[config.mk]
export PLATFORM = asap7
export DESIGN_NAME = ascii_uart_tx
export DESIGN_NICKNAME = d
export VERILOG_FILES = /design/src/rtl/ascii_uart_tx.sv
export SDC_FILE = /design/constraint.sdc
export NUM_CORES = 1
export LEC_CHECK = 0
export BUFFER_PORTS_ARGS = -buffer_cell BUFx2_ASAP7_75t_R
export CAP_MARGIN = 20
export CORE_MARGIN = 2.5
export CORE_UTILIZATION = 65
export CORNER = WC
export DETAILED_ROUTE_END_ITERATION = 8
export PLACE_DENSITY_LB_ADDON = 0.05
export SYNTH_ARGS = -nofsm -noshare
export SYNTH_HDL_FRONTEND = slang
export SYNTH_SLANG_ARGS = --single-unit
[constraint.sdc]
# times in ps, capacitances in fF
create_clock -name clk -period 720 [get_ports clk]
set_clock_uncertainty 5 [all_clocks]
set_input_delay 36 -clock clk [delete_from_list [all_inputs] [get_ports clk]]
set_output_delay 36 -clock clk [all_outputs]
set_load 1 [all_outputs]
[src/rtl/ascii_uart_tx.sv]
// Byte FIFO feeding an 8N1 UART transmitter; carries the message generator's
// characters out to a serial terminal on a single idle-high pin.
module ascii_uart_tx #(
  parameter int CLK_DIV    = 16,
  parameter int FIFO_DEPTH = 4,
  localparam int CW        = $clog2(FIFO_DEPTH) + 1
) (
  input  logic          clk,
  input  logic          rst_n,
  input  logic [7:0]    in_data,
  input  logic          in_valid,
  output logic          in_ready,
  output logic          tx,
  output logic          busy,
  output logic [CW-1:0] fifo_count
);

  localparam int PW = $clog2(FIFO_DEPTH);
  localparam logic [15:0] BAUD_LAST = 16'(CLK_DIV - 1);

  typedef enum logic [1:0] {IDLE, START, DATA, STOP} state_t;

  logic [7:0]    fifoMem_q [FIFO_DEPTH];
  logic [PW-1:0] wrPtr_q, rdPtr_q;
  logic [CW-1:0] count_q, count_d;
  state_t        state_q, state_d;
  logic [15:0]   baudCnt_q, baudCnt_d;
  logic [2:0]    bitIdx_q, bitIdx_d;
  logic [7:0]    shift_q, shift_d;
  logic          tx_q, tx_d;
  logic          push, pop, bitEnd;

  assign in_ready   = count_q < CW'(FIFO_DEPTH);
  assign push       = in_valid && in_ready;
  assign bitEnd     = baudCnt_q == BAUD_LAST;
  assign tx         = tx_q;
  assign busy       = (state_q != IDLE) || (count_q != '0);
  assign fifo_count = count_q;

  // Storage needs no reset: an entry is only read after it has been written.
  always_ff @(posedge clk) begin
    if (push) fifoMem_q[wrPtr_q] <= in_data;
  end

  always_comb begin
    count_d = count_q;
    case ({push, pop})
      2'b10:   count_d = count_q + 1'b1;
      2'b01:   count_d = count_q - 1'b1;
      default: count_d = count_q;
    endcase
  end

  always_ff @(posedge clk or posedge rst_n) begin
    if (rst_n) begin
      wrPtr_q   <= '0;
      rdPtr_q   <= '0;
      count_q   <= '0;
      state_q   <= IDLE;
      baudCnt_q <= '0;
      bitIdx_q  <= '0;
      shift_q   <= '0;
      tx_q      <= 1'b1;
    end else begin
      if (push) wrPtr_q <= wrPtr_q + 1'b1;
      if (pop)  rdPtr_q <= rdPtr_q + 1'b1;
      count_q   <= count_d;
      state_q   <= state_d;
      baudCnt_q <= baudCnt_d;
      bitIdx_q  <= bitIdx_d;
      shift_q   <= shift_d;
      tx_q      <= tx_d;
    end
  end

  // tx_d is the level for the coming bit period, so tx stays a clean flop output.
  always_comb begin
    state_d   = state_q;
    baudCnt_d = baudCnt_q;
    bitIdx_d  = bitIdx_q;
    shift_d   = shift_q;
    tx_d      = tx_q;
    pop       = 1'b0;
    case (state_q)
      IDLE: begin
        tx_d = 1'b1;
        if (count_q != '0) begin
          pop       = 1'b1;
          shift_d   = fifoMem_q[rdPtr_q];
          baudCnt_d = '0;
          state_d   = START;
          tx_d      = 1'b0;
        end
      end
      START: begin
        if (bitEnd) begin
          baudCnt_d = '0;
          bitIdx_d  = '0;
          state_d   = DATA;
          tx_d      = shift_q[0];
        end else begin
          baudCnt_d = baudCnt_q + 16'd1;
        end
      end
      DATA: begin
        if (bitEnd) begin
          baudCnt_d = '0;
          if (bitIdx_q == 3'd7) begin
            state_d = STOP;
            tx_d    = 1'b1;
          end else begin
            shift_d  = shift_q >> 1;
            bitIdx_d = bitIdx_q + 3'd1;
            tx_d     = shift_q[1];
          end
        end else begin
          baudCnt_d = baudCnt_q + 16'd1;
        end
      end
      STOP: begin
        if (bitEnd) begin
          baudCnt_d = '0;
          if (count_q != '0) begin
            pop     = 1'b1;
            shift_d = fifoMem_q[rdPtr_q];
            state_d = START;
            tx_d    = 1'b0;
          end else begin
            state_d = IDLE;
            tx_d    = 1'b1;
          end
        end else begin
          baudCnt_d = baudCnt_q + 16'd1;
        end
      end
      default: begin
        state_d = IDLE;
        tx_d    = 1'b1;
      end
    endcase
  end

endmodule

Word level (Yosys, flattened, before mapping)
Memory sizes are Yosys's and may differ from the RTL's.
Cells that the tools add are included.
Widths: inputs -> output; s select.
- flip-flop bits (word level): 37
- RAM bits: 32
- bits of input ports: 11
- output and inout bits: 6
- word-level logic and storage cells: 73
- memories: 1
- memory list (memory ; depth ; width ; read ports ; clocked after Yosys merged registers in ; write ports ; line ; source):
    fifoMem_q ; 4 ; 8 ; 1 ; 0 ; 1 ; 23 ; logic [7:0] fifoMem_q [FIFO_DEPTH];
- add/sub/neg operators: 6
- order comparisons: 1
- eq/ne operators: 13
- muxes and demuxes: 31
- reductions and logical operators: 13
- operators by type and width (operator ; number):
    $mux 16 ; 2
    $mux 8 ; 4
    $pmux 16 s2 ; 1
    $pmux 8 s3 ; 1
    $add 16x1->16 const B ; 1
    $eq 16x4->1 const B ; 1
    $ne 2x2->1 const B ; 6
    $pmux 3 s2 ; 2
    $mux 1 ; 10
    $mux 2 ; 5
    $mux 3 ; 3
    $pmux 2 s4 ; 1
    $reduce_and 4->1 ; 2
    $add 3x1->3 const B ; 2
    $eq 2x2->1 const B ; 3
    $reduce_bool 2->1 ; 3
    $reduce_bool 3->1 ; 2
    $reduce_and 5->1 ; 1
    $add 2x1->2 const B ; 2
    $eq 2x1->1 const B ; 2
    $pmux 1 s4 ; 1
    $eq 3x3->1 const B ; 1
    $lt 3x3->1 const B ; 1
    $reduce_and 3->1 ; 1
    6 further kinds ; 6

Logic depth before layout (Yosys ltp)
Gate-level depths: netlist (run 1).
- word-level depth: 6
- depth in mapped cells: 8
- mapped depth without buffers: 5

Worst setup path after synthesis (run 1)
Ideal clock, no wire load.
- path type: register to register
- start point: register count_q[2] (netlist: fifo_count[2])
- end point: register baudCnt_q[8]
- setup time: 34.5 ps
- arrival time: 413.5 ps
- required time: 680.5 ps
- setup slack: 267.0 ps
- stages on the path, launching flop included: 6
- path buffers: 0
- clock period less this slack: 453.0 ps
- cells stage by stage: DFFASRHQNx1 > NAND3x1 > NOR2x1 > OR5x2 > XOR2x2 > OA21x2
- longest elaborated chain between the ends: 2
- ends and longest elaborated chain (what ; line ; source):
    start, declared ; 25 ; logic [CW-1:0] count_q, count_d;
    start signal, assigned ; 67 ; count_q <= count_d;
    $reduce_bool 3->1 ; 87 ; if (count_q != '0) begin
    $ne 2x2->1 (no line) ; -- ;
    end signal, assigned ; 69 ; baudCnt_q <= baudCnt_d;
    end, declared ; 27 ; logic [15:0] baudCnt_q, baudCnt_d;
No other way between the ends.
A chain may end at the register's enable or synchronous reset.

Final worst setup path (run 1)
- start point: register baudCnt_q[5]
- end point: register shift_q[1]
- longest elaborated chain between the ends: 3
- elaborated cells between the ends (all ways): 4
- classes of those cells: eq/ne (3); reduce/logical (1)
- ends and longest elaborated chain (what ; line ; source):
    $eq 16x4->1 (*) ; 35 ; assign bitEnd = baudCnt_q == BAUD_LAST;
    $ne 2x2->1 (no line) ; -- ;
    $reduce_and 4->1 (no line) (*) ; -- ;
    end signal, assigned ; 71 ; shift_q <= shift_d;
    end, declared ; 29 ; logic [7:0] shift_q, shift_d;
Mark *: on every way between the ends. The rest lies on a longest branch, timed or not.

==> results of run 1 <==
-- cell usage after synthesis --
| library cell | instances |
|---|---|
| OA21x2 | 23 |
| OAI22x1 | 1 |
| NAND2x1 | 30 |
| XNOR2x2 | 8 |
| OR4x1 | 4 |
| OR5x1 | 1 |
| OR2x2 | 3 |
| XOR2x2 | 3 |
| AOI211x1 | 2 |
| AO22x1 | 1 |
| AOI21x1 | 1 |
| AO21x1 | 47 |
| AO21x2 | 1 |
| NOR3x1 | 1 |
| OAI21x1 | 6 |
| BUFx2 | 17 |
| AND3x1 | 8 |
| AO32x1 | 2 |
| AND2x2 | 12 |
| AND4x1 | 6 |
| OR2x4 | 2 |
| INVx1 | 46 |
| DFFHQNx1 | 32 |
| OR5x2 | 2 |
| OA211x2 | 18 |
| BUFx3 | 2 |
| OR3x1 | 17 |
| NOR2x1 | 41 |
| AND5x1 | 2 |
| NAND3x1 | 1 |
| DFFASRHQNx1 | 37 |
| BUFx6f | 1 |
| TIEHIx1 | 1 |
-- layout make-up --
class                           count  share of cell area, %
Timing Repair Buffer               39                   5.02
Tie cell                           37                   2.84
Clock inverter                      5                  0.666
Tap cell                           64                   3.28
Clock buffer                       11                   1.41
Multi-Input combinational cell    243                   42.2
Inverter                           46                   3.56
Sequential cell                    69                   41.0
-- routing by layer --
metal | part of all wire [%] | vias to the layer above
M1 | - | 1358
M2 | 41 | 1818
M3 | 46 | 159
M4 | 10 | 17
M5 | 2.7 | 0
M6 | 0 | 0
M7 | 0 | -
-- power groups by stage --
stage / Combinational, mW / Clock [mW] / Sequential, mW
after global placement: 0.00370 / 0 / 0.0752
final: 0.00532 / 0.0454 / 0.0723
after detailed placement: 0.00372 / 0 / 0.0752
after global routing: 0.00572 / 0.0486 / 0.0724
after CTS: 0.00523 / 0.0458 / 0.0723
after floorplan: 0.00225 / 0 / 0.0753
-- layout by cell type, fill, tap and decap left out, drive strengths merged --
master | netlist | final
AOI211 | 2 | 2
TIEHI | 1 | 37
NOR2 | 41 | 41
NOR3 | 1 | 1
XOR2 | 3 | 3
XNOR2 | 8 | 8
OA21 | 23 | 23
AO22 | 1 | 1
OR4 | 4 | 4
AND2 | 12 | 12
NAND3 | 1 | 1
AND5 | 2 | 2
AO21 | 48 | 48
DFFASRHQN | 37 | 37
OAI22 | 1 | 1
BUF | 20 | 50
AO32 | 2 | 2
OR2 | 5 | 5
OA211 | 18 | 18
INV | 46 | 51
DFFHQN | 32 | 32
OR5 | 3 | 3
OR3 | 17 | 17
AND3 | 8 | 8
OAI21 | 6 | 6
NAND2 | 30 | 30
AND4 | 6 | 6
AOI21 | 1 | 1
-- flip-flops by register name, summed over array words and instances (netlist names) --
signal / flops
wrPtr_q: 2
baudCnt_q: 16
state_q: 2
rdPtr_q: 2
fifoMem_q: 32
shift_q: 8
bitIdx_q: 3
fifo_count: 3
tx: 1
-- per-stage QoR --
step	instance area (sq um)	setup slack, ps	power (mW)
global placement	54.2	218	0.0789
detailed placement	54.2	206	0.0790
floorplan	52.5	267	0.0775
finish	56.9	195	0.123
CTS	56.9	198	0.123
global route	56.9	174	0.127
-- cells by family (layout without fill, tap and decap cells) --
family	count (synthesis)	after routing	synth area share, %
compound gates	102	102	20.3
other cells	1	37	0.0858
flops	69	69	45.8
simple gates	130	130	23.3
xor+xnor	11	11	3.46
buf+inv	66	101	7.01
-- critical path, stage by stage (launching register included) --
cell and delay [ps]:
DFFASRHQNx1 132, AND4x1 56, AND5x1 117, AO21x1 126, NOR2x1 41, AO21x1 39
-- worst min path at each step --
stage / endpoint / depth (start not counted) / slack [ps]
3_5_place_dp: baudCnt_q[6]$_DFFE_PP0P_ / 2 / 62
2_1_floorplan: fifoMem_q[0][0]$_DFFE_PP_ / 1 / 44
4_1_cts: fifo_count[2]$_DFFE_PP0P_ / 5 / 11
5_1_grt: fifo_count[2]$_DFFE_PP0P_ / 5 / 9
3_3_place_gp: baudCnt_q[6]$_DFFE_PP0P_ / 2 / 61
6_report: fifo_count[2]$_DFFE_PP0P_ / 5 / 16
==> flow_summary.ini, run 1 <==
[detailed_routing]
routedWlPerCell_um = 1.68
detail_route.first_pass.iterations = 4
ant_nets = 0
drc = 0
drt_iter0_drc = 116
vias = 3352
wl_um = 864
m4_length_um = 90
vias_per_cell = 6.52
wl_m3_um = 396
wl_m2_um = 353

[timing]
finalCriticalPeriod_ps = 525
worst_pin_slew_ps = 231
slew_viol_final = 0
relSlewSlack_pct = 27.7
hold_viol = 0
rsz0062_at_grt = false
period_share_pct = 72.9
clock.fmax_ghz = 1.91
fin_tns_setup_ps = 0
setup_viol = 0
hold_ws_ps = 15.6

[power]
leakage_nw = 678
power_frac_seq_pct = 58.8
p_sw_share_pct = 27.7
power_switching_uw = 34.0
peakVddDrop_uv = 817
p_int_uw = 88.3
power_frac_clock_pct = 36.9
comb_power_share_pct = 4.3
powerDensity_nw_per_um2 = 2160

[die]
die_h_um = 13.9
initial_utilization_pct = 67.0
io_pins = 17
die-area_sq_um = 192
rows = 32
coreArea_sq_um = 76.0
fp.dieW_um = 13.9

[layout]
seqCellArea_sq_um = 23.4
diodes = 0
fill_cells = 407
synthToLayoutAreaGrowth_pct = 11.6
multi_input_area_sq_um = 24.0
fin_cells = 514
layout-drive-gt1-share_pct = 28.2
nNetsFinal = 456
final_core_util_pct = 74.8

[clock_network]
cts_tree = done
clock_sinks = 69
ctsLongestPathBuffers = 2
hold_buffers = 21
postCtsSetupBuffers = 0
clkLatencyLatePin_ps = 97
ctsHtreeMaxLevel = 3
clk_transition_reported_paths_ps = 51
cts_root_buf = BUFx2
numCtsBuffers = 9
cts_resized = 0

[global_route]
overflow = 0
grt_pass1_vias = 2975
grt_max_degree = 24
grt_use_m4_pct = 2.26
grt_pass1_wl_um = 1420
m3_usage_pct = 10.1
grt_use_total_pct = 5.59
m2_usage_pct = 13.3
grt_most_used_layer = M2

[synth]
synth_top_area_share_pct = 27.5
synthCells = 379
yosys.cell_types.count = 33
synth_top_cell_by_area = DFFASRHQNx1
syn_area_sq_um = 51.0
ys_warn_count = 1
synthTopCellsByArea = DFFASRHQNx1 (28%), DFFHQNx1 (18%), AO21x1 (8.1%), NOR2x1 (7.0%), NAND2x1 (5.1%)
synth-seq-cells = 69
syn_area_per_cell_sq_um = 0.134
synth-seq-area-share_pct = 45.8

[placed_design]
placed_cells = 477
portBuffers = 16
hpwl_um = 605
gp_congestion = 0.557

[worst_setup_path]
cp.arrival_ps = 607
crit_type = reg2reg
worstRegToRegCells = 5
endpoint = shift_q[1]$_DFFE_PP0P_
required_ps = 802
cp-start-kind = register
r2r-start = baudCnt_q[5]$_DFFE_PP0P_
crit_fanout = 16
r2r-end = shift_q[1]$_DFFE_PP0P_
r2r_slack_ps = 195
end_kind = register
critPathLaunch = baudCnt_q[5]$_DFFE_PP0P_

[hold_path]
hold_path_class = in2reg
hold_start = in_valid

[job]
drv_cap = 0

[run_status]
status = complete, no violations
No activity file was read; power rests on OpenSTA's default activity.
==> run 2: changes to the inputs <==
--- a/config.mk
+++ b/config.mk
@@ -8,7 +8,7 @@
 export BUFFER_PORTS_ARGS = -buffer_cell BUFx2_ASAP7_75t_R
 export CAP_MARGIN = 20
 export CORE_MARGIN = 2.5
-export CORE_UTILIZATION = 65
+export CORE_UTILIZATION = 55
 export CORNER = WC
 export DETAILED_ROUTE_END_ITERATION = 8
 export PLACE_DENSITY_LB_ADDON = 0.05
==> constraint.sdc (replaced) <==
# times in ps, capacitances in fF
create_clock -name clk -period 451 [get_ports clk]
set_clock_uncertainty 5 [all_clocks]
set_input_delay 22.55 -clock clk [delete_from_list [all_inputs] [get_ports clk]]
set_output_delay 22.55 -clock clk [all_outputs]
set_load 1 [all_outputs]
==> run 2 against run 1 <==
  * Global-route usage is 0.31 points lower
  * Critical path depth stayed put
  * Clock-buffer cell count unchanged
  * Via count grew 6.6%
  * Total power increased by 79%
  * Sequential power rose by 59%
  * Core utilization is 4.7 points lower
  * Routed wire length rose by 3.2%
  * Critical endpoint is now baudCnt_q[15]$_DFFE_PP0P_
==> flow_summary.ini, run 2 (same netlist as run 1, synthesis figures left out) <==
[clock_network]
ctsHtreeMaxLevel = 3
numCtsBuffers = 9
ctsLongestPathBuffers = 2
cts_root_buf = BUFx2
cts_tree = done
clock_sinks = 69
clk_transition_reported_paths_ps = 58
clkLatencyLatePin_ps = 98

[power]
peakVddDrop_uv = 2240
leakage_nw = 773
powerDensity_nw_per_um2 = 3590

[layout]
regMostFlops = fifoMem_q
diodes = 0
final_cell_mix = BUFx2 (93), AO21x1 (47), INVx1 (45)
final_common_cell = BUFx2
synthToLayoutAreaGrowth_pct = 20.7
fin_area_sq_um = 61.5
layout-drive-gt1-share_pct = 35.5
largest_register_ff_count = 32
nNetsFinal = 504
reg_top3 = fifoMem_q x32, baudCnt_q x16, shift_q x8

[die]
fp.dieW_um = 14.6
die-area_sq_um = 214
die_h_um = 14.6
rows = 34
coreArea_sq_um = 87.7
io_pins = 17
initial_utilization_pct = 58.1

[worst_setup_path]
crit_fanout = 5
required_ps = 539
crit_family = simple AND/OR/NAND/NOR gates
cp.arrival_ps = 534
r2r-end = baudCnt_q[15]$_DFFE_PP0P_
r2r_slack_ps = 6
end_kind = register
r2r-start = baudCnt_q[4]$_DFFE_PP0P_
worstRegToRegCells = 5
crit_type = reg2reg
critPathBufInv = 0
cpPeakStageDelay_ps = 115
cp-start-kind = register
crit_path_top_delay_cell = DFFASRHQNx1
path_cells = OR5x1, OR4x1, OR3x1, OA211x2, AO21x2

[timing]
period_share_pct = 98.8
hold_viol = 0
worst_pin_slew_ps = 177
rsz0062_at_grt = true
clock.fmax_ghz = 2.25
finalCriticalPeriod_ps = 445
relSlewSlack_pct = 44.7
setup_viol = 0
slew_viol_final = 0
hold_ws_ps = 5.46

[global_route]
grt_use_total_pct = 5.27
grt_pass1_wl_um = 1500
overflow = 0
grt_max_degree = 32
grt_pass1_vias = 3256

[detailed_routing]
vias_per_cell = 6.31
detail_route.first_pass.iterations = 3
vias = 3572
drc = 0
wl_um = 892
drt_iter0_drc = 111
ant_nets = 0
routedWlPerCell_um = 1.58

[placed_design]
hpwl_um = 633
gp_congestion = 0.553
portBuffers = 16
dpl_cell_area_sq_um = 56.5

[hold_path]
hold_path_class = in2async

[job]
drv_cap = 0

[run_status]
status = complete, no violations
-- run 2: per-stage QoR --
stage | total power, mW | setup WS, ps | cells | utilization [%] | TNS [ps]
floorplan | 0.123 | -1.99 | 415 | - | -1.99
global placement | 0.126 | 18.1 | 510 | 64.4 | 0
detailed placement | 0.126 | 11.7 | 510 | 64.4 | 0
CTS | 0.222 | 0.901 | 560 | 69.3 | 0
global route | 0.227 | -2.31 | 566 | 70.1 | -2.42
finish | 0.221 | 5.60 | 566 | 70.1 | 0
-- run 2: power by group --
part	leakage (nW)	internal (mW)	switching [mW]
registers	192	0.115	0
clock network	27.8	0.0417	0.0547
logic	554	0.00342	0.00505
-- run 2: routing by layer --
| metal | routed length, um | GRT usage (%) | vias up | part of all wire (%) |
|---|---|---|---|---|
| M1 | - | - | 1454 | - |
| M2 | 377 | 12.8 | 1943 | 42 |
| M3 | 405 | 9.52 | 158 | 45 |
| M4 | 82 | 1.79 | 17 | 9.2 |
| M5 | 26 | 1.69 | 0 | 2.9 |
| M6 | 0 | 0 | 0 | 0 |
| M7 | 0 | 0 | - | 0 |
-- run 2: how the worst max path moves through the flow --
stage | start | to | slack [ps] | depth (start not counted)
floorplan | fifo_count[2]$_DFFE_PP0P_ | baudCnt_q[8]$_DFFE_PP0P_ | -2 | 5
global placement | baudCnt_q[9]$_DFFE_PP0P_ | bitIdx_q[1]$_DFFE_PP0P_ | 18 | 6
detailed placement | baudCnt_q[9]$_DFFE_PP0P_ | bitIdx_q[1]$_DFFE_PP0P_ | 12 | 6
CTS | baudCnt_q[9]$_DFFE_PP0P_ | bitIdx_q[1]$_DFFE_PP0P_ | 0.9 | 6
global route | baudCnt_q[2]$_DFFE_PP0P_ | baudCnt_q[15]$_DFFE_PP0P_ | -2 | 5
finish | baudCnt_q[4]$_DFFE_PP0P_ | baudCnt_q[15]$_DFFE_PP0P_ | 6 | 5
-- run 2: worst reg2reg max path, stage by stage (launching register included) --
cell and delay (ps):
DFFASRHQNx1 115, OR5x1 98, OR4x1 69, OR3x1 60, OA211x2 56, AO21x2 40
-- run 2: repair_timing --
action	in CTS	in global routing
hold buffers	34	1
resized for setup	0	2
hold endpoints to repair	59	4
setup buffers	0	5
endpoints found under the setup margin	0	9
-- run 2: area by class of cell --
| type | count | area, sq um |
|---|---|---|
| multi-input combinational | 243 | 24.2 |
| sequential | 69 | 23.4 |
| inverter | 46 | 2.03 |
| clock inverter | 5 | 0.671 |
| tie | 37 | 1.62 |
| clock buffer | 11 | 1.21 |
| fill | 486 | 26.2 |
| tap | 68 | 1.98 |
| timing repair buffer | 87 | 6.42 |
